The PDK used here is IHP SG13G2 with a modified .lib file: the timing, capacitance and power values were changed, while the .lef, .gds and wire RC files are unchanged. All results below are for the modified .lib, and differ from what the original PDK gives.

`config.mk`:
```
export PLATFORM = ihp-sg13g2
export DESIGN_NAME = simon_pkt_serializer
export DESIGN_NICKNAME = d
export VERILOG_FILES = /design/src/rtl/simon_pkt_serializer.sv
export SDC_FILE = /design/constraint.sdc
export NUM_CORES = 1
export LEC_CHECK = 0
export ABC_CLOCK_PERIOD_IN_PS = 2200
export BUFFER_PORTS_ARGS = -buffer_cell sg13g2_buf_2
export CORE_UTILIZATION = 30
export DETAILED_ROUTE_END_ITERATION = 10
export LIB_FILES = /design/modified/sg13g2_stdcell_typ_1p20V_25C.lib
export SYNTH_ARGS = -nofsm -noshare
export SYNTH_HDL_FRONTEND = slang
export SYNTH_SLANG_ARGS = --single-unit
```
`constraint.sdc`:
```
create_clock -name clk -period 2.2 [get_ports clk]
set_input_delay 0.44 -clock clk [delete_from_list [all_inputs] [get_ports clk]]
set_output_delay 0.44 -clock clk [all_outputs]
set_load 0.02 [all_outputs]
```
`src/rtl/simon_pkt_serializer.sv`:
```
`default_nettype none
// +--------------------------------------------------------------------------+
// | simon_pkt_serializer: buffers cipher blocks and streams them as framed    |
// | bytes (seq header, then block bytes MSB first) over a valid/ready link.   |
// | Revision: 1.0                                                             |
// +--------------------------------------------------------------------------+
module simon_pkt_serializer #(
  parameter int N = 16,
  parameter int D = 2
) (
  input  logic              clk,
  input  logic              nR,
  input  logic              donePkt,
  input  logic [1:0][N-1:0] outData,
  output logic [7:0]        outByte,
  output logic              outValid,
  input  logic              outReady,
  output logic              frameLast,
  output logic              busy,
  output logic              overflow
);

  localparam int c_nb = 2 * N / 8;
  localparam int c_pw = $clog2(D);
  localparam int c_cw = c_pw + 1;
  localparam int c_iw = (c_nb > 1) ? $clog2(c_nb) : 1;
  localparam logic [c_cw-1:0] c_depth = c_cw'(D);
  localparam logic [c_iw-1:0] c_last  = c_iw'(c_nb - 1);

  typedef enum logic [1:0] {
    IDLE = 2'd0,
    HDR  = 2'd1,
    DATA = 2'd2
  } state_t;

  state_t          r_state;
  logic [2*N-1:0]  r_fifo_data [D];
  logic [7:0]      r_fifo_seq  [D];
  logic [c_pw-1:0] r_wr_ptr;
  logic [c_pw-1:0] r_rd_ptr;
  logic [c_cw-1:0] r_count;
  logic [c_iw-1:0] r_idx;
  logic [7:0]      r_seq;

  state_t          w_state_nxt;
  logic            w_xfer;
  logic            w_pop;
  logic            w_push;
  logic [c_cw-1:0] w_count_nxt;
  logic [c_pw-1:0] w_rd_nxt;
  logic [7:0]      w_head_seq;
  logic [c_iw-1:0] w_idx_nxt;
  logic [7:0]      w_byte_nxt;

  function automatic logic [7:0] sel_byte(input logic [2*N-1:0] word, input logic [c_iw-1:0] idx);
    return word[(c_nb - 1 - int'(idx)) * 8 +: 8];
  endfunction

  always_comb begin
    w_xfer      = outValid & outReady;
    w_pop       = w_xfer && (r_state == DATA) && (r_idx == c_last);
    // A full buffer still accepts when its head frame finishes this cycle.
    w_push      = donePkt && ((r_count != c_depth) || w_pop);
    w_count_nxt = r_count + c_cw'(w_push) - c_cw'(w_pop);
    w_rd_nxt    = r_rd_ptr + c_pw'(w_pop);
    // If the buffer drains this cycle, the next head is the block being written now.
    w_head_seq  = (r_count == c_cw'(w_pop)) ? r_seq : r_fifo_seq[w_rd_nxt];

    w_state_nxt = r_state;
    w_idx_nxt   = r_idx;
    w_byte_nxt  = outByte;
    case (r_state)
      IDLE: begin
        w_byte_nxt = 8'h00;
        if (w_count_nxt != '0) begin
          w_state_nxt = HDR;
          w_byte_nxt  = w_head_seq;
        end
      end
      HDR: begin
        if (w_xfer) begin
          w_state_nxt = DATA;
          w_idx_nxt   = '0;
          w_byte_nxt  = sel_byte(r_fifo_data[r_rd_ptr], '0);
        end
      end
      DATA: begin
        if (w_xfer) begin
          if (r_idx == c_last) begin
            w_idx_nxt = '0;
            if (w_count_nxt != '0) begin
              w_state_nxt = HDR;
              w_byte_nxt  = w_head_seq;
            end else begin
              w_state_nxt = IDLE;
              w_byte_nxt  = 8'h00;
            end
          end else begin
            w_idx_nxt  = r_idx + 1'b1;
            w_byte_nxt = sel_byte(r_fifo_data[r_rd_ptr], r_idx + 1'b1);
          end
        end
      end
      default: begin
        w_state_nxt = IDLE;
        w_idx_nxt   = '0;
        w_byte_nxt  = 8'h00;
      end
    endcase
  end

  always_ff @(posedge clk) begin
    if (w_push) begin
      r_fifo_data[r_wr_ptr] <= outData;
      r_fifo_seq[r_wr_ptr]  <= r_seq;
    end
  end

  always_ff @(posedge clk or negedge nR) begin
    if (!nR) begin
      r_state   <= IDLE;
      r_count   <= '0;
      r_wr_ptr  <= '0;
      r_rd_ptr  <= '0;
      r_idx     <= '0;
      r_seq     <= 8'h00;
      outByte   <= 8'h00;
      outValid  <= 1'b0;
      frameLast <= 1'b0;
      overflow  <= 1'b0;
    end else begin
      r_state   <= w_state_nxt;
      r_count   <= w_count_nxt;
      r_rd_ptr  <= w_rd_nxt;
      r_idx     <= w_idx_nxt;
      outByte   <= w_byte_nxt;
      outValid  <= (w_state_nxt != IDLE);
      frameLast <= (w_state_nxt == DATA) && (w_idx_nxt == c_last);
      if (w_push) begin
        r_wr_ptr <= r_wr_ptr + 1'b1;
        r_seq    <= r_seq + 8'd1;
      end
      if (donePkt && !w_push) begin
        overflow <= 1'b1;
      end
    end
  end

  assign busy = (r_count != '0) || (r_state != IDLE);

endmodule
`default_nettype wire

```
`ihp-sg13g2_excerpts/config.mk`:
```
# Excerpt of ihp-sg13g2/config.mk
# A value set with ?= is a default, which the design's own settings replace.
export DONT_USE_CELLS += \
sg13g2_lgcp_1 \
sg13g2_sighold \
sg13g2_slgcp_1 \
sg13g2_dfrbp_2
export IO_PLACER_V ?= Metal2
export IO_PLACER_H ?= Metal3
export MIN_ROUTING_LAYER    ?= Metal2
export MAX_ROUTING_LAYER    ?= Metal5
```
`ihp-sg13g2_excerpts/tech.lef`:
```
# Excerpt of ihp-sg13g2/lef/sg13g2_tech.lef
LAYER Metal2
  TYPE ROUTING ;
  DIRECTION VERTICAL ;
  PITCH 0.48 ;
  WIDTH 0.20 ;
END Metal2
LAYER Metal3
  TYPE ROUTING ;
  DIRECTION HORIZONTAL ;
  PITCH 0.42 ;
  WIDTH 0.20 ;
END Metal3
LAYER Metal4
  TYPE ROUTING ;
  DIRECTION VERTICAL ;
  PITCH 0.48 ;
  WIDTH 0.20 ;
END Metal4
LAYER Metal5
  TYPE ROUTING ;
  DIRECTION HORIZONTAL ;
  PITCH 0.42 ;
  WIDTH 0.20 ;
END Metal5
# Excerpt of ihp-sg13g2/lef/sg13g2_stdcell.lef
SITE CoreSite
  CLASS CORE ;
  SIZE 0.48 BY 3.78 ;
END CoreSite
```
`ihp-sg13g2_excerpts/setRC.tcl`:
```
# Excerpt of ihp-sg13g2/setRC.tcl
# kohm/um and pF/um, for estimates until the routed wires are extracted.
set_layer_rc -layer Metal2 -resistance 2.53519E-03 -capacitance 1.69121E-04
set_layer_rc -layer Metal3 -resistance 1.54329E-03 -capacitance 1.82832E-04
set_layer_rc -layer Metal4 -resistance 6.31424E-04 -capacitance 1.66454E-04
set_layer_rc -layer Metal5 -resistance 6.84051E-04 -capacitance 8.57431E-05
set_wire_rc -signal -resistance 2.07259E-03 -capacitance 1.73072E-04
set_wire_rc -clock -resistance 2.48603E-03 -capacitance 1.44812E-04
```
`ihp-sg13g2_excerpts/modified/cells.lib`:
```
/* Modified .lib (not the original IHP SG13G2 values) */
/* Excerpt of the modified library that the flow read. It holds, for a selection of cell families,
   the type with the most total area after synthesis (run 1). It also covers part of the worst setup
   path after layout (run 1). Some of that path's arcs have their delay table, with only the index
   points near the path's slews and loads. Of an arc's conditions, only those that set its delay on
   the path are kept. Further tables are examples, with their first few index points only. Other
   cells, attributes and tables are omitted. */
/* /design/modified/sg13g2_stdcell_typ_1p20V_25C.lib (modified) */
library (sg13g2_stdcell_typ_1p20V_25C) {
  delay_model : table_lookup;
  capacitive_load_unit (1,pf);
  leakage_power_unit : "1pW";
  time_unit : "1ns";
  voltage_unit : "1V";
  nom_voltage : 1.2;
  power_lut_template (POWER_7x7ds1) {
    variable_1 : input_transition_time;
    variable_2 : total_output_net_capacitance;
  }
  lu_table_template (TIMING_DELAY_7x7ds1) {
    variable_1 : input_net_transition;
    variable_2 : total_output_net_capacitance;
  }
  power_lut_template (passive_POWER_7x1ds1) {
    variable_1 : input_transition_time;
  }
  cell (sg13g2_a221oi_1) {
    area : 14.5152;
    cell_leakage_power : 116.813;
    pin (Y) {
      direction : "output";
      function : "!((A1*A2)+(B1*B2)+C1)";
      timing () {
        related_pin : "A1";
        timing_sense : negative_unate;
        timing_type : combinational;
        cell_rise (TIMING_DELAY_7x7ds1) {
          index_1 ("0.0186, 0.0966");
          index_2 ("0.001, 0.0234, 0.039");
          values ( \
            "0.0726172, 0.208998, 0.302546", \
            "0.0918932, 0.229704, 0.323485" \
          );
        }
      }
    }
    pin (A1) {
      direction : "input";
      capacitance : 0.00293688;
    }
    pin (A2) {
      direction : "input";
      capacitance : 0.00297245;
    }
    pin (B1) {
      direction : "input";
      capacitance : 0.00289528;
    }
    pin (B2) {
      direction : "input";
      capacitance : 0.00299038;
    }
    pin (C1) {
      direction : "input";
      capacitance : 0.00282734;
    }
  }
  cell (sg13g2_and2_1) {
    area : 9.072;
    cell_leakage_power : 88.0704;
    pin (X) {
      direction : "output";
      function : "(A*B)";
      timing () {
        related_pin : "A";
        timing_sense : positive_unate;
        timing_type : combinational;
        cell_rise (TIMING_DELAY_7x7ds1) {
          index_1 ("0.0186, 0.0966");
          index_2 ("0.001, 0.0234, 0.039");
          values ( \
            "0.0735902, 0.149941, 0.198451", \
            "0.109321, 0.186752, 0.235178" \
          );
        }
      }
    }
    pin (A) {
      direction : "input";
      capacitance : 0.00185607;
    }
    pin (B) {
      direction : "input";
      capacitance : 0.00185137;
    }
  }
  cell (sg13g2_buf_1) {
    area : 7.2576;
    cell_leakage_power : 63.9839;
    pin (X) {
      direction : "output";
      function : "A";
      timing () {
        related_pin : "A";
        timing_sense : positive_unate;
        timing_type : combinational;
        cell_rise (TIMING_DELAY_7x7ds1) {
          index_1 ("0.0186, 0.0966, 0.174");
          index_2 ("0.0234, 0.039, 0.0648, 0.108");
          values ( \
            "0.0934052, 0.128702, 0.186963, 0.284285", \
            "0.120875, 0.156229, 0.214399, 0.311869", \
            "0.138331, 0.173618, 0.231886, 0.329226" \
          );
        }
      }
    }
    pin (A) {
      direction : "input";
      capacitance : 0.00230866;
    }
  }
  cell (sg13g2_dfrbpq_1) {
    area : 48.9888;
    cell_leakage_power : 347.151;
    pin (Q) {
      direction : "output";
      function : "IQ";
      timing () {
        related_pin : "CLK";
        timing_sense : non_unate;
        timing_type : rising_edge;
        cell_rise (TIMING_DELAY_7x7ds1) {
          index_1 ("0.0186, 0.0966, 0.174");
          index_2 ("0.0234, 0.039");
          values ( \
            "0.1994, 0.238385", \
            "0.233732, 0.272821", \
            "0.256725, 0.295804" \
          );
        }
      }
    }
    pin (CLK) {
      direction : "input";
      capacitance : 0.00229883;
      internal_power () {
        rise_power (passive_POWER_7x1ds1) {
          index_1 ("0.0186, 0.0966");
          values ( \
            "0.0082851, 0.00799537" \
          );
        }
      }
    }
    pin (D) {
      direction : "input";
      capacitance : 0.00117828;
    }
    pin (RESET_B) {
      direction : "input";
      capacitance : 0.00422193;
    }
    ff (IQ,IQN) {
      clear : "RESET_B'";
      clocked_on : "CLK";
      next_state : "D";
    }
  }
  cell (sg13g2_inv_1) {
    area : 5.4432;
    cell_leakage_power : 43.4722;
    pin (Y) {
      direction : "output";
      function : "!(A)";
      timing () {
        related_pin : "A";
        timing_sense : negative_unate;
        timing_type : combinational;
        cell_rise (TIMING_DELAY_7x7ds1) {
          index_1 ("0.0186, 0.0966");
          index_2 ("0.001, 0.0234");
          values ( \
            "0.0162461, 0.0670686", \
            "0.0314684, 0.100629" \
          );
        }
      }
    }
    pin (A) {
      direction : "input";
      capacitance : 0.00286745;
    }
  }
  cell (sg13g2_mux2_1) {
    area : 18.144;
    cell_leakage_power : 189.681;
    pin (X) {
      direction : "output";
      function : "(!S*A0)+(S*A1)";
      timing () {
        related_pin : "S";
        timing_sense : negative_unate;
        timing_type : combinational;
        when : "(A0 * !A1)";
        cell_fall (TIMING_DELAY_7x7ds1) {
          index_1 ("0.0186, 0.0966, 0.174, 0.3294");
          index_2 ("0.001, 0.0234, 0.039");
          values ( \
            "0.127518, 0.188309, 0.221546", \
            "0.158233, 0.218957, 0.252306", \
            "0.177805, 0.238421, 0.271907", \
            "0.205879, 0.266582, 0.299976" \
          );
        }
      }
      internal_power () {
        related_pin : "S";
        rise_power (POWER_7x7ds1) {
          index_1 ("0.0186, 0.0966");
          index_2 ("0.001, 0.0234, 0.039");
          values ( \
            "0.0106198, 0.0110651, 0.0110973", \
            "0.010513, 0.0109357, 0.011004" \
          );
        }
      }
    }
    pin (A0) {
      direction : "input";
      capacitance : 0.00191858;
    }
    pin (A1) {
      direction : "input";
      capacitance : 0.00199038;
    }
    pin (S) {
      direction : "input";
      capacitance : 0.00348471;
    }
  }
  cell (sg13g2_nand2_1) {
    area : 7.2576;
    cell_leakage_power : 50.3723;
    pin (Y) {
      direction : "output";
      function : "!(A*B)";
    }
    pin (A) {
      direction : "input";
      capacitance : 0.00256848;
    }
    pin (B) {
      direction : "input";
      capacitance : 0.00265053;
    }
  }
  cell (sg13g2_nand2_2) {
    area : 10.8864;
    pin (Y) {
      direction : "output";
      function : "!(A*B)";
      timing () {
        related_pin : "B";
        timing_sense : negative_unate;
        timing_type : combinational;
        cell_rise (TIMING_DELAY_7x7ds1) {
          index_1 ("0.0186, 0.0966, 0.174");
          index_2 ("0.001, 0.0468");
          values ( \
            "0.0278124, 0.102067", \
            "0.0551132, 0.15086", \
            "0.0691553, 0.189892" \
          );
        }
      }
    }
    pin (A) {
      direction : "input";
      capacitance : 0.00497654;
    }
    pin (B) {
      direction : "input";
      capacitance : 0.00508469;
    }
  }
  cell (sg13g2_nor2_1) {
    area : 7.2576;
    cell_leakage_power : 38.1448;
    pin (Y) {
      direction : "output";
      function : "!(A+B)";
    }
    pin (A) {
      direction : "input";
      capacitance : 0.00288865;
    }
    pin (B) {
      direction : "input";
      capacitance : 0.00277311;
    }
  }
  cell (sg13g2_nor2_2) {
    area : 10.8864;
    pin (Y) {
      direction : "output";
      function : "!(A+B)";
      timing () {
        related_pin : "B";
        timing_sense : negative_unate;
        timing_type : combinational;
        cell_fall (TIMING_DELAY_7x7ds1) {
          index_1 ("0.0966, 0.174");
          index_2 ("0.001, 0.0234, 0.039, 0.0648");
          values ( \
            "0.032452, 0.0731218, 0.0919296, 0.119233", \
            "0.0408087, 0.0948058, 0.118863, 0.151504" \
          );
        }
      }
    }
    pin (A) {
      direction : "input";
      capacitance : 0.00551315;
    }
    pin (B) {
      direction : "input";
      capacitance : 0.0053241;
    }
  }
  cell (sg13g2_nor3_2) {
    area : 16.3296;
    pin (Y) {
      direction : "output";
      function : "!(A+B+C)";
      timing () {
        related_pin : "C";
        timing_sense : negative_unate;
        timing_type : combinational;
        cell_rise (TIMING_DELAY_7x7ds1) {
          index_1 ("0.0186, 0.0966, 0.174");
          index_2 ("0.001, 0.0468");
          values ( \
            "0.0388902, 0.212962", \
            "0.058403, 0.237585", \
            "0.0703845, 0.263296" \
          );
        }
      }
    }
    pin (A) {
      direction : "input";
      capacitance : 0.00547171;
    }
    pin (B) {
      direction : "input";
      capacitance : 0.00546421;
    }
    pin (C) {
      direction : "input";
      capacitance : 0.00529326;
    }
  }
  cell (sg13g2_o21ai_1) {
    area : 9.072;
    cell_leakage_power : 108.91;
    pin (Y) {
      direction : "output";
      function : "!((A1+A2)*B1)";
      timing () {
        related_pin : "A1";
        timing_sense : negative_unate;
        timing_type : combinational;
        cell_rise (TIMING_DELAY_7x7ds1) {
          index_1 ("0.0186, 0.0966");
          index_2 ("0.001, 0.0234");
          values ( \
            "0.0574837, 0.192319", \
            "0.0819995, 0.220188" \
          );
        }
      }
      internal_power () {
        related_pin : "B1";
        rise_power (POWER_7x7ds1) {
          index_1 ("0.0186, 0.0966, 0.174");
          index_2 ("0.001, 0.0234, 0.039");
          values ( \
            "0.00210589, 0.0027445, 0.00273502", \
            "0.00191518, 0.002451, 0.00249946", \
            "0.00209956, 0.00227113, 0.00244068" \
          );
        }
      }
    }
    pin (A1) {
      direction : "input";
      capacitance : 0.00300068;
    }
    pin (A2) {
      direction : "input";
      capacitance : 0.00297313;
    }
    pin (B1) {
      direction : "input";
      capacitance : 0.00285657;
    }
  }
  cell (sg13g2_or2_1) {
    area : 9.072;
    cell_leakage_power : 78.1286;
    pin (X) {
      direction : "output";
      function : "(A+B)";
      timing () {
        related_pin : "A";
        timing_sense : positive_unate;
        timing_type : combinational;
        cell_rise (TIMING_DELAY_7x7ds1) {
          index_1 ("0.0186, 0.0966, 0.174");
          index_2 ("0.001, 0.0234, 0.039");
          values ( \
            "0.0349474, 0.0758514, 0.10278", \
            "0.0579888, 0.0992174, 0.126179", \
            "0.0728481, 0.114616, 0.141552" \
          );
        }
      }
    }
    pin (A) {
      direction : "input";
      capacitance : 0.00219719;
    }
    pin (B) {
      direction : "input";
      capacitance : 0.00204444;
    }
  }
  cell (sg13g2_tiehi) {
    area : 7.2576;
    cell_leakage_power : 23.8071;
    pin (L_HI) {
      direction : "output";
      function : "1";
    }
  }
  cell (sg13g2_xnor2_1) {
    area : 14.5152;
    cell_leakage_power : 149.971;
    pin (Y) {
      direction : "output";
      function : "!(A^B)";
      timing () {
        related_pin : "A";
        timing_sense : non_unate;
        timing_type : combinational;
        cell_rise (TIMING_DELAY_7x7ds1) {
          index_1 ("0.0186, 0.0966");
          index_2 ("0.001, 0.0234");
          values ( \
            "0.042429, 0.145404", \
            "0.0639115, 0.170495" \
          );
        }
      }
    }
    pin (A) {
      direction : "input";
      capacitance : 0.00421634;
    }
    pin (B) {
      direction : "input";
      capacitance : 0.00381623;
    }
  }
}
```
# results with the modified .lib
Word level (Yosys, flattened, before mapping)
Memory sizes are Yosys's and may differ from the RTL's.
Index checks and enable logic that the tools add are counted.
Operators by class
  add/subtract/negate cells: 7
  multiplexer cells: 18
  reduce and logical (&&, ||, !) cells: 14
  equality and inequality tests: 9
  bitwise operators: 1
  shifts and indexed selects: 1
Operator list (count)
  $mux 8: 5
  $shiftx 32x6->8: 1
  $pmux 8 s3: 1
  $mux 2: 7
  $pmux 2 s3: 2
  $add 8x1->8 const B: 1
  $eq 2x2->1 const B: 4
  $reduce_bool 2->1: 4
  $ne 2x2->1 const B: 3
  $logic_and 1x1->1: 5
  $mux 1: 3
  $sub 2x2->3 const A: 1
  $add 2x1->2: 1
  $add 2x1->2 const B: 1
  $eq 2x1->1: 1
  $eq 2x1->1 const B: 1
  $logic_not 2->1: 1
  $logic_or 1x1->1: 2
  $reduce_and 2->1: 1
  $sub 2x1->2: 1
  $add 1x1->1: 1
  $add 1x1->1 const B: 1
  $and 1x1->1: 1
  $logic_not 1->1: 1
Storage, ports and cells
  bits in writable memories: 80
  memories: 2
  word-level logic and storage cells: 62
  register bits after elaboration: 27
Memories
  r_fifo_data: words 2, bits a word 32, rd ports 1, clocked after memory_dff 0, wr ports 1, line 37  | logic [2*N-1:0] r_fifo_data [D];
  r_fifo_seq: words 2, bits a word 8, rd ports 1, clocked after memory_dff 0, wr ports 1, line 38  | logic [7:0] r_fifo_seq [D];

Depth between registers and ports, before layout
Gate-level depths: netlist (run 1).
  depth after elaboration: 14
  depth in mapped cells: 10
  depth with buffers taken out: 6

Worst setup path after synthesis (run 1)
No wires, ideal clock.
  path type: input to register
  start: input outReady
  end: memory r_fifo_seq[1][0]
  path slack: 0.957 ns
  data arrival time: 1.138 ns
  buffers on the path: 2
  stages: 8
  data required time: 2.095 ns
  setup time: 0.105 ns
  cells stage by stage: nand2_1 nor3_2 buf_4 nor3_2 nor2_2 nand2_2 buf_4 mux2_1
On the way
  word-level cells in the longest chain between the ends: 7
RTL lines
  start, declared: line 17  | input logic outReady,
  $and 1x1->1: line 60  | w_xfer = outValid & outReady;
  $logic_and 1x1->1 (2 in a row): line 61  | w_pop = w_xfer && (r_state == DATA) && (r_idx == c_last);
  $logic_or 1x1->1: line 63  | w_push = donePkt && ((r_count != c_depth) || w_pop);
  $logic_and 1x1->1: line 63
  $mux 1: line 113  | if (w_push) begin
  $mux 1 (implied by the code): line 115  | r_fifo_seq[r_wr_ptr] <= r_seq;
  end, declared: line 38
No other way between the ends.

Worst setup path after layout (run 1)
  start: register r_state[0]
  end: memory r_fifo_data[1][21] in the netlist's numbering
On the way
  word-level cells in the longest chain between the ends: 7
RTL lines
  start, declared: line 36  | state_t r_state;
  start signal, assigned: line 132  | r_state <= w_state_nxt;
  $eq 2x2->1: line 61
  $logic_and 1x1->1 (2 in a row): line 61
  $logic_or 1x1->1: line 63
  $logic_and 1x1->1: line 63
  $mux 1: line 113
  $mux 1 (implied by the code): line 114  | r_fifo_data[r_wr_ptr] <= outData;
  end, declared: line 37
No other way between the ends.

The excerpt's cells in the synthesized netlist (run 1)
Cells by type
  dfrbpq_1: count 107, area 5241.8 um^2
  mux2_1: count 96, area 1741.8 um^2
  o21ai_1: count 32, area 290.3 um^2
  nand2_1: count 26, area 188.7 um^2
  xnor2_1: count 9, area 130.6 um^2
  a221oi_1: count 8, area 116.1 um^2
  buf_1: count 16, area 116.1 um^2
  nor2_1: count 16, area 116.1 um^2
  nor3_2: count 3, area 49.0 um^2
  and2_1: count 4, area 36.3 um^2
  inv_1: count 5, area 27.2 um^2
  nand2_2: count 1, area 10.9 um^2
  nor2_2: count 1, area 10.9 um^2
  or2_1: count 1, area 9.1 um^2
  tiehi: count 1, area 7.3 um^2
  types not in the excerpt (16): count 86, area 1122.7 um^2
  total: count 412, area 9215.0 um^2

Cell delays on the worst setup path of the routed design (run 1)
Loads are pin plus wire capacitance. Wire resistance can move a delay away from a plain table lookup.
Start of the path
  path type: register to register
  clock arrival at the launching flip-flop: 0.2360 ns
Arcs
  dfrbpq_1: arc CLK to Q, edges rise to rise, input wire delay 0.0000 ns, input slew 0.0227 ns, fanout 6, load 0.0310 pF, cell delay 0.2198 ns, arrival at the output 0.4557 ns
  nand2b_1: arc A_N to Y, edges rise to rise, input wire delay 0.0006 ns, input slew 0.1180 ns, fanout 3, load 0.0162 pF, cell delay 0.1537 ns, arrival at the output 0.6100 ns
  nor3_2: arc C to Y, edges rise to fall, input wire delay 0.0002 ns, input slew 0.0993 ns, fanout 2, load 0.0088 pF, cell delay 0.0480 ns, arrival at the output 0.6582 ns
  nor3_2: arc C to Y, edges fall to rise, input wire delay 0.0000 ns, input slew 0.0353 ns, fanout 4, load 0.0252 pF, cell delay 0.1354 ns, arrival at the output 0.7937 ns
  nor2_2: arc B to Y, edges rise to fall, input wire delay 0.0007 ns, input slew 0.1580 ns, fanout 7, load 0.0349 pF, cell delay 0.1070 ns, arrival at the output 0.9013 ns
  nand2_2: arc B to Y, edges fall to rise, input wire delay 0.0004 ns, input slew 0.0746 ns, fanout 4, load 0.0173 pF, cell delay 0.0792 ns, arrival at the output 0.9809 ns
  buf_1: arc A to X, edges rise to rise, input wire delay 0.0002 ns, input slew 0.0628 ns, fanout 8, load 0.0488 pF, cell delay 0.1658 ns, arrival at the output 1.1470 ns
  buf_1: arc A to X, edges rise to rise, input wire delay 0.0006 ns, input slew 0.1648 ns, fanout 8, load 0.0470 pF, cell delay 0.1891 ns, arrival at the output 1.3366 ns
  mux2_1: arc S to X, edges rise to fall, input wire delay 0.0012 ns, input slew 0.1594 ns, fanout 1, load 0.0036 pF, cell delay 0.1812 ns, arrival at the output 1.5191 ns
End of the path
  data arrival time: 1.5191 ns
  data required time: 2.3306 ns
  path slack: 0.8115 ns

# results with the modified .lib
==> results by group, run 1 <==
Finish
  – Fin util: 36.8%
  – Antenna Cells: 0
  – Area delta synth->final: 18.8%
  – Final net count: 594
  – Final instance area: 10,900 sq um
  – Layout Cells excl Fill: 561
  – Share of cells above drive strength 1: 12.8%

Power
  – Peak VDD IR: 3.55 mV
  – PwrDens: 580 nW/um^2
  – Pleak: 545 nW

Routing
  – Total Wirelength: 15,800 microns
  – Vias post-DR: 3,378
  – 1st-iter DRT viols: 165
  – First-pass DRT Iterations: 4
  – DR vias/cell: 6.02
  – WL per Instance: 28.3 microns
  – Post-DRT Antenna Nets: 0
  – DRC errors left: 0

Yosys
  – Netlist cell types: 31
  – Post-synth design cell area: 9220 sq um
  – Most frequent cell after synthesis: dfrbpq_1
  – Synth Instances: 412
  – Leading cell types by count after synthesis: 107 x dfrbpq_1, 96 x mux2_1, 32 x o21ai_1
  – Synth top area share: 56.9%
  – Largest cells by area after synthesis: dfrbpq_1 57%, mux2_1 19%, mux4_1 3.3%
  – Sequential cell area fraction in the yosys report: 56.9%
  – Warnings from Yosys: 1
  – Dominant synthesized flop cell: dfrbpq_1
  – Synth Register Bits: 107
  – Syn_area_per_cell: 22.4 sq um
  – Synth area leader: dfrbpq_1

GRT
  – GRT overflow: 0
  – Largest net degree at the start of global routing: 17
  – Number of global-route vias before repair: 3,612
  – Gr usage total: 5.02%
  – Initial antenna violation count: 0
  – First-pass GRT wire length: 24,700 microns

Placed design
  – Post-DP HPWL: 12,400 microns
  – GPL Wtd Cong: 0.475
  – # port buffers: 47
  – Dpl cell area: 10,200 sq um
  – Inst Count DP: 539

Setup path
  – CP max stage delay: 220 ps
  – Crit path DAT: 1520 ps
  – Setup CP Type: register to register
  – WP buf/inv: 2
  – Critical path fanouts, max: 8
  – Worst EP required: 2330 ps
  – Slowest cell on crit path: dfrbpq_1
  – Crit-path leading delay family: simple AND/OR/NAND/NOR gates
  – Critical-path cell list: nand2b_1 -> nor3_2 -> nor3_2 -> nor2_2 -> nand2_2 -> buf_1 -> buf_1 -> mux2_1
  – Worst setup SP type: register
  – Critical path endpoint category: register

Timing
  – Final setup viols: 0
  – Worst slew margin: 77.8%
  – Minimum clock period: 1390 ps
  – RSZ-0062 raised after global routing: false
  – Max-fanout violation count: 1
  – Layout Skew: 7.06 ps
  – Setup TNS: 0 ps
  – Worst-margin pin slew: 556 ps
  – Peak Freq: 720 MHz
  – Fin. max-slew vios: 0
  – Final hold vios: 0
  – Tcrit/Tclk final: 63.1%

Clock tree
  – Root Driver: buf_8
  – Clock buffer count from CTS: 17
  – H-tree depth: 4
  – Post-CTS sizing: 0
  – Post-CTS Setup Bufs: 0
  – CTS Sinks: 107
  – Clock transition at path regs: 20 ps
  – CTS max path bufs: 2
  – Clock latency at the later pin of the worst-skew pair: 240 ps
  – Hold buffers post-CTS: 0
  – CTS tree: done

Die
  – Starting Density: 31.0%
  – Area of the core: 29,700 sq um
  – Die area: 44,200 sq um
  – I/O pin total: 48
  – # Taps: 0
  – Row count: 45
  – Die height: 210 microns
  – Chip width: 210 microns

Hold path
  – Type of the most critical hold path: register to register

Outcome
  – Failing checks: max-fanout violations
  – Status: finished with violations

Job
  – Max Cap Violations: 0
registers in the layout (all words and copies together), names as in the netlist:
name / cells
outByte: 8
outValid: 1
r_rd_ptr: 1
r_wr_ptr: 1
r_count: 2
r_idx: 2
r_state: 2
r_seq: 8
r_fifo_seq: 16
r_fifo_data: 64
frameLast: 1
overflow: 1
metal layers:
layer | up-vias | wire length, microns | global-route usage (%)
Metal1 | 1790 | - | -
Metal2 | 1525 | 8640 | 12.8
Metal3 | 63 | 6790 | 7.84
Metal4 | 0 | 416 | 0
Metal5 | - | 0 | 0
cell families after synthesis:
kind of cell           count (synthesis)  synth area share, %
AO/OA/AOI/OAI                         65                 7.18
XOR/XNOR                              12                 1.89
buffers and inverters                 36                 3.39
flip-flops                           107                 56.9
multiplexers                         104                 22.2
other                                  1               0.0788
AND/OR/NAND/NOR                       87                 8.37
layout by cell type (no fill, tap or decap), drive strengths merged, types with 9 or more instances in the layout:
cell,synthesis,layout
nor2,17,17
nand2,27,27
tiehi,1,80
a21oi,12,12
mux2,96,96
a22oi,10,10
buf,31,101
dfrbpq,107,107
nor2b,11,11
o21ai,32,32
nand3,11,11
xnor2,9,9
stage by stage:
stage               hold slack, ps  worst slack (ps)  power, W
floorplan                      231               957   0.00458
global placement               246               608   0.00502
detailed placement             240               601   0.00508
CTS                            246               821   0.00641
global route                   259               701   0.00672
finish                         244               811   0.00635
layout make-up:
type                            instances  area (sq um)
Inverter                                5          27.2
Timing Repair Buffer                   79           660
Sequential cell                       107          5240
Clock buffer                           22           786
Multi-Input combinational cell        268          3650
Fill cell                            1822         18800
Tie cell                               80           581
worst paths after layout:
kind | from | endpoint | slack [ps] | cells past startpoint
worst max-delay path | r_state[0]$_DFF_PN0_ | r_fifo_data[1][21]$_DFFE_PP_ | 810 | 8
worst max register to register | r_state[0]$_DFF_PN0_ | r_fifo_data[1][21]$_DFFE_PP_ | 810 | 8
worst min-delay path | overflow$_DFFE_PN0P_ | overflow$_DFFE_PN0P_ | 240 | 1
worst min register to register | overflow$_DFFE_PN0P_ | overflow$_DFFE_PN0P_ | 240 | 1
min in group asynchronous | nR | frameLast$_DFF_PN0_ | 400 | 1
max in group asynchronous | nR | r_seq[3]$_DFFE_PN0P_ | 1420 | 3
power by group:
group          internal [W]  total (W)  switching, W
registers           0.00289    0.00323      0.000333
logic               0.00104    0.00182      0.000774
clock network      0.000787    0.00130      0.000517
total               0.00472    0.00635       0.00162
Power figures use the tool's default switching activity.
==> inputs of run 2 (changes only) <==
ABC_CLOCK_PERIOD_IN_PS = 1400   (was 2200)
clock period = 1.4 ns   (was 2.2 ns; I/O delays follow)
# results with the modified .lib
==> run 2 against run 1 <==
Critical endpoint is now outByte[3]$_DFFE_PN0P_. Largest power group unchanged. Power is 59% higher. Non-clock buffer count is 21 higher. Die area stayed put. Critical path type unchanged. The run still ends with max-fanout violations unresolved.
==> results by group, run 2 (synthesis gave the netlist of run 1 again) <==
Outcome
  – Status: finished with violations
  – Failing checks: max-fanout violations

Timing
  – Final hold vios: 0 (unchanged)
  – Minimum clock period: 1290 ps (-98.4 ps)
  – Hold WS: 211 ps (-33.3 ps)
  – Final worst-path setup slack: 110 ps (-702 ps)
  – Tcrit/Tclk final: 92.2% (+29 points)
  – Worst-margin pin slew: 326 ps (-229 ps)
  – Fin. max-slew vios: 0 (unchanged)
  – Worst slew margin: 87.0% (+9.1 points)
  – Max-fanout violation count: 1 (unchanged)
  – RSZ-0062 raised after global routing: false
  – Layout Skew: 4.19 ps (-2.87 ps)
  – Setup TNS: 0 ps (unchanged)
  – Peak Freq: 775 MHz (+7.6%)
  – Final setup viols: 0 (unchanged)

Clock tree
  – Clock latency at the later pin of the worst-skew pair: 240 ps (about the same)
  – H-tree depth: 4 (unchanged)
  – Root Driver: buf_8
  – Clock buffer count from CTS: 17 (unchanged)
  – Post-CTS Setup Bufs: 0 (unchanged)
  – Hold buffers post-CTS: 0 (unchanged)
  – CTS Sinks: 107 (unchanged)
  – CTS max path bufs: 2 (unchanged)
  – Clock transition at path regs: 20 ps (about the same)
  – Post-CTS sizing: 0 (unchanged)
  – CTS tree: done

GRT
  – Number of global-route vias before repair: 3,620 (+0.22%)
  – Initial antenna violation count: 0 (unchanged)
  – First-pass GRT wire length: 25,100 microns (+1.7%)
  – Gr usage total: 5.05% (+0.033 points)
  – Largest net degree at the start of global routing: 17 (unchanged)
  – GRT overflow: 0 (unchanged)

Die
  – Starting Density: 31.0% (unchanged)
  – Die area: 44,200 sq um (unchanged)
  – Row count: 45 (unchanged)
  – Chip width: 210 microns (unchanged)
  – Area of the core: 29,700 sq um (unchanged)
  – # Taps: 0 (unchanged)
  – Die height: 210 microns (unchanged)
  – I/O pin total: 48 (unchanged)

Finish
  – Area delta synth->final: 21.6%
  – Most common cell after layout, fill and taps aside: dfrbpq_1
  – Top reg by flops: r_fifo_data
  – Antenna Cells: 0 (unchanged)
  – Most frequent cells in the layout: 107 x dfrbpq_1, 96 x mux2_1, 80 x tiehi
  – Final net count: 615 (+3.5%)
  – Biggest regs: r_fifo_data (64), r_fifo_seq (16)
  – Share of cells above drive strength 1: 14.4% (+1.6 points)
  – Max reg flops: 64 (unchanged)
  – Final instance area: 11,200 sq um (+2.4%)

Setup path
  – Setup CP Type: register to register
  – Slowest cell on crit path: xnor2_1
  – CP startpoint: r_idx[0]$_DFF_PN0_
  – Worst EP required: 1530 ps (-800 ps)
  – Stages on the worst setup path: 7 (-1)
  – Critical-path cell list: nand2_1 -> nor3_2 -> xnor2_1 -> buf_8 -> nor2b_1 -> a221oi_1 -> o21ai_1
  – WP buf/inv: 1 (-1)
  – CP max stage delay: 310 ps (+90 ps)
  – Critical path endpoint category: register
  – Reg2reg end: outByte[3]$_DFFE_PN0P_
  – CP Capture Point: outByte[3]$_DFFE_PN0P_
  – FF-to-FF setup slack: 110 ps (-700 ps)
  – R2R Path Start: r_idx[0]$_DFF_PN0_
  – Critical path fanouts, max: 8 (unchanged)
  – Crit path DAT: 1420 ps (-100 ps)
  – Crit-path leading delay family: simple AND/OR/NAND/NOR gates
  – Reg2reg path depth: 7 (-1)
  – Worst setup SP type: register

Placed design
  – Worst slack, placed: 46.4 ps (-555 ps)
  – # port buffers: 47 (unchanged)
  – GPL Wtd Cong: 0.478 (+0.69%)
  – Post-DP HPWL: 12,700 microns (+2.3%)
  – Dpl cell area: 10,300 sq um (+1.7%)

Routing
  – Post-DRT Antenna Nets: 0 (unchanged)
  – First-pass DRT Iterations: 4 (unchanged)
  – DRC errors left: 0 (unchanged)
  – DR vias/cell: 5.93 (-1.6%)
  – 1st-iter DRT viols: 158 (-4.2%)
  – Vias post-DR: 3,449 (+2.1%)
  – Total Wirelength: 16,200 microns (+1.9%)
  – WL per Instance: 27.8 microns (-1.7%)

Power
  – Peak VDD IR: 15.5 mV (+340%)
  – Switching Share: 25.7% (+0.15 points)
  – Combinational power share: 29.6% (+1.0 points)
  – Switch Pwr: 0.00260 W (+60%)
  – Pint: 0.00751 W (+59%)
  – Clock power share: 20.3% (-0.2 points)
  – PwrDens: 902 nW/um^2 (+56%)
  – Seq pwr share: 50.1% (-0.7 points)
  – Pleak: 540 nW (-0.80%)

Hold path
  – Type of the most critical hold path: primary input to register

Job
  – Max Cap Violations: 0 (unchanged)
run 2: changes by cell type in the layout (fill, tap and decap cells not counted):
cell   previous run  this run
buf_2            48        53
buf_1            36        45
buf_8             1         6
buf_4             0         2
run 2: area by class of cell:
class	count	area, sq um
fill	1813	18500
sequential	107	5240
multi-input combinational	268	3650
timing repair buffer	100	918
clock buffer	22	786
tie	80	581
inverter	5	27.2
run 2: power groups by stage:
stage	Clock, W	Combinational (W)	Sequential (W)
final	0.00205	0.00300	0.00507
after floorplan	0	0.00229	0.00490
after global routing	0.00220	0.00331	0.00519
after CTS	0.00209	0.00297	0.00509
after global placement	0	0.00288	0.00506
after detailed placement	0	0.00295	0.00510
run 2: metrics by stage:
step                      total power, W  instances  utilization (%)
final                             0.0101        582             37.7
after global routing              0.0107        582             37.7
after CTS                         0.0102        573             37.4
after detailed placement         0.00806        551             34.8
after global placement           0.00794        551             34.8
after floorplan                  0.00719        491                -
run 2: how the worst min path moves through the flow:
stage / cells after the start / start / endpoint / slack (ps)
after floorplan: 1 / r_seq[7]$_DFFE_PN0P_ / r_seq[7]$_DFFE_PN0P_ / 230
after global placement: 1 / overflow$_DFFE_PN0P_ / overflow$_DFFE_PN0P_ / 240
after detailed placement: 1 / overflow$_DFFE_PN0P_ / overflow$_DFFE_PN0P_ / 240
after CTS: 2 / outData[29] / r_fifo_data[0][29]$_DFFE_PP_ / 190
after global routing: 2 / outData[29] / r_fifo_data[0][29]$_DFFE_PP_ / 180
final: 2 / outData[29] / r_fifo_data[0][29]$_DFFE_PP_ / 210
run 2: layer usage:
metal | track usage [%] | vias to the layer above | wire length, microns
Metal1 | - | 1836 | -
Metal5 | 0 | - | 0
Metal2 | 13.2 | 1570 | 9100
Metal3 | 7.65 | 43 | 6850
Metal4 | 0 | 0 | 213
==> inputs of run 3 (changes only) <==
--- a/config.mk
+++ b/config.mk
@@ -10,2 +10,3 @@
 export CORE_UTILIZATION = 30
+export CTS_CLUSTER_DIAMETER = 40
 export DETAILED_ROUTE_END_ITERATION = 10
==> constraint.sdc (replaced) <==
create_clock -name clk -period 1.4 [get_ports clk]
set_input_delay 0.21 -clock clk [delete_from_list [all_inputs] [get_ports clk]]
set_output_delay 0.21 -clock clk [all_outputs]
set_load 0.02 [all_outputs]
# results with the modified .lib
==> run 3 against run 2 <==
The flow still finishes with violations (max-fanout violations). Hold slack got worse by 69 ps. Non-clock buffer count fell by 5. Worst setup slack gained 17 ps. Critical path depth unchanged. Power barely moved. Critical path type unchanged. Largest cell class unchanged.
==> results by group, run 3 (synthesis gave the netlist of run 1 again) <==
Outcome
  – Status: finished with violations
  – Failing checks: max-fanout violations

Routing
  – DRC errors left: 0 (unchanged)
  – WL Metal3: 7070 microns (+3.3%)
  – Post-DRT Antenna Nets: 0 (unchanged)
  – DR vias/cell: 6.03 (+1.8%)
  – First-pass DRT Iterations: 4 (unchanged)
  – DR WL Metal4: 448 microns (+110%)
  – WL per Instance: 28.7 microns (+3.4%)
  – Vias post-DR: 3,480 (+0.90%)
  – 1st-iter DRT viols: 219 (+39%)
  – WL Metal2: 9040 microns (-0.68%)
  – Total Wirelength: 16,600 microns (+2.5%)

Finish
  – Max reg flops: 64 (unchanged)
  – Most frequent cells in the layout: 107 x dfrbpq_1, 96 x mux2_1, 80 x tiehi
  – Final net count: 610 (-0.81%)
  – Layout Cells excl Fill: 577 (-0.86%)
  – Share of cells above drive strength 1: 14.0% (-0.39 points)
  – Area delta synth->final: 20.8%
  – Top reg by flops: r_fifo_data
  – Most common cell after layout, fill and taps aside: dfrbpq_1
  – Biggest regs: r_fifo_data (64), r_fifo_seq (16)
  – Antenna Cells: 0 (unchanged)

Clock tree
  – Clock latency at the later pin of the worst-skew pair: 240 ps (about the same)
  – Root Driver: buf_8
  – H-tree depth: 4 (unchanged)
  – Hold buffers post-CTS: 0 (unchanged)
  – CTS Sinks: 107 (unchanged)
  – CTS tree: done
  – CTS max path bufs: 2 (unchanged)
  – Clock buffer count from CTS: 17 (unchanged)
  – Clock transition at path regs: 20 ps (about the same)

Placed design
  – # port buffers: 47 (unchanged)
  – GPL Wtd Cong: 0.479 (+0.10%)
  – Inst Count DP: 550 (-0.18%)
  – Post-DP HPWL: 12,800 microns (+1.0%)

Die
  – Starting Density: 31.0% (unchanged)
  – # Taps: 0 (unchanged)
  – Area of the core: 29,700 sq um (unchanged)
  – Die area: 44,200 sq um (unchanged)
  – Chip width: 210 microns (unchanged)
  – Row count: 45 (unchanged)
  – I/O pin total: 48 (unchanged)
  – Die height: 210 microns (unchanged)

GRT
  – Initial antenna violation count: 0 (unchanged)
  – Gr usage total: 5.09% (+0.039 points)
  – GRT overflow: 0 (unchanged)
  – Largest net degree at the start of global routing: 17 (unchanged)
  – First-pass GRT wire length: 25,500 microns (+1.6%)
  – Number of global-route vias before repair: 3,704 (+2.3%)

Power
  – Pleak: 542 nW (+0.23%)
  – Switch Pwr: 0.00263 W (+0.93%)
  – Pint: 0.00749 W (-0.24%)
  – Seq pwr share: 50.2% (about the same)
  – Switching Share: 26.0% (+0.22 points)
  – Clock power share: 20.2% (about the same)
  – Peak VDD IR: 16.4 mV (+5.9%)
  – Combinational power share: 29.6% (about the same)
  – Final Power: 0.0101 W (about the same)
  – PwrDens: 909 nW/um^2 (+0.71%)

Setup path
  – Critical path endpoint category: register
  – Critical path fanouts, max: 8 (unchanged)
  – Crit path DAT: 1400 ps (-20 ps)
  – R2R Path Start: r_idx[0]$_DFF_PN0_
  – Worst setup SP type: register
  – Worst EP required: 1520 ps (about the same)
  – Setup CP Type: register to register
  – CP startpoint: r_idx[0]$_DFF_PN0_

Timing
  – Max-fanout violation count: 1 (unchanged)
  – Final hold vios: 0 (unchanged)
  – Tcrit/Tclk final: 90.9% (-1.2 points)
  – Worst slew margin: 88.8% (+1.9 points)
  – Peak Freq: 785 MHz (+1.3%)
  – Layout Skew: 10.7 ps (+6.49 ps)
  – Minimum clock period: 1270 ps (-16.8 ps)
  – Worst-margin pin slew: 280 ps (-46.6 ps)
  – Final setup viols: 0 (unchanged)
  – Setup TNS: 0 ps (unchanged)
  – Fin. max-slew vios: 0 (unchanged)

Job
  – Max Cap Violations: 0 (unchanged)

Hold path
  – Type of the most critical hold path: primary input to register
  – Hold_sp: outData[18]
[run 3: worst paths after layout]
| kind | slack [ps] | endpoint | depth (start not counted) |
|---|---|---|---|
| max | 130 | r_fifo_data[0][6]$_DFFE_PP_ | 7 |
| min | 140 | r_fifo_data[1][18]$_DFFE_PP_ | 2 |
| max reg2reg | 130 | r_fifo_data[0][6]$_DFFE_PP_ | 7 |
| min reg2reg | 240 | overflow$_DFFE_PN0P_ | 1 |
| max in group asynchronous | 900 | r_seq[4]$_DFFE_PN0P_ | 3 |
| min in group asynchronous | 160 | frameLast$_DFF_PN0_ | 1 |
[run 3: critical path: stages (launching register included)]
cell and delay, ps:
dfrbpq_1 230, nand2_1 160, nor3_2 170, nor3_2 90, nor3_2 90, buf_8 90
buf_1 150, mux2_1 180
[run 3: area by class of cell]
class	instances	area, sq um
sequential	107	5240
fill	1821	18600
timing repair buffer	95	840
tie	80	581
inverter	5	27.2
clock buffer	22	786
multi-input combinational	268	3660
[run 3: layer usage]
| layer | share of wire [%] | GRT usage (%) |
|---|---|---|
| Metal5 | 0.054 | 0 |
| Metal4 | 2.7 | 0 |
| Metal3 | 43 | 7.98 |
| Metal2 | 55 | 12.9 |
[run 3: stage by stage]
stage | hold WS [ps] | instance area [sq um] | util, % | worst slack [ps]
floorplan | 231 | 9790 | - | 365
detailed placement | 228 | 10300 | 34.6 | 88.7
CTS | 115 | 11100 | 37.2 | 42.1
finish | 141 | 11100 | 37.5 | 127
global placement | 232 | 10300 | 34.6 | 119
global route | 115 | 11100 | 37.5 | -0.989
[run 3: repair_timing]
item,CTS,global route
setup endpoints to repair,0,50
setup buffers,0,5
gates resized for setup,0,3
[run 3: power groups by stage]
| stage | logic, W | registers (W) | clock network (W) |
|---|---|---|---|
| finish | 0.00300 | 0.00508 | 0.00205 |
| global route | 0.00330 | 0.00521 | 0.00219 |
| CTS | 0.00297 | 0.00509 | 0.00209 |
| detailed placement | 0.00294 | 0.00511 | 0 |
| global placement | 0.00287 | 0.00506 | 0 |
| floorplan | 0.00229 | 0.00490 | 0 |
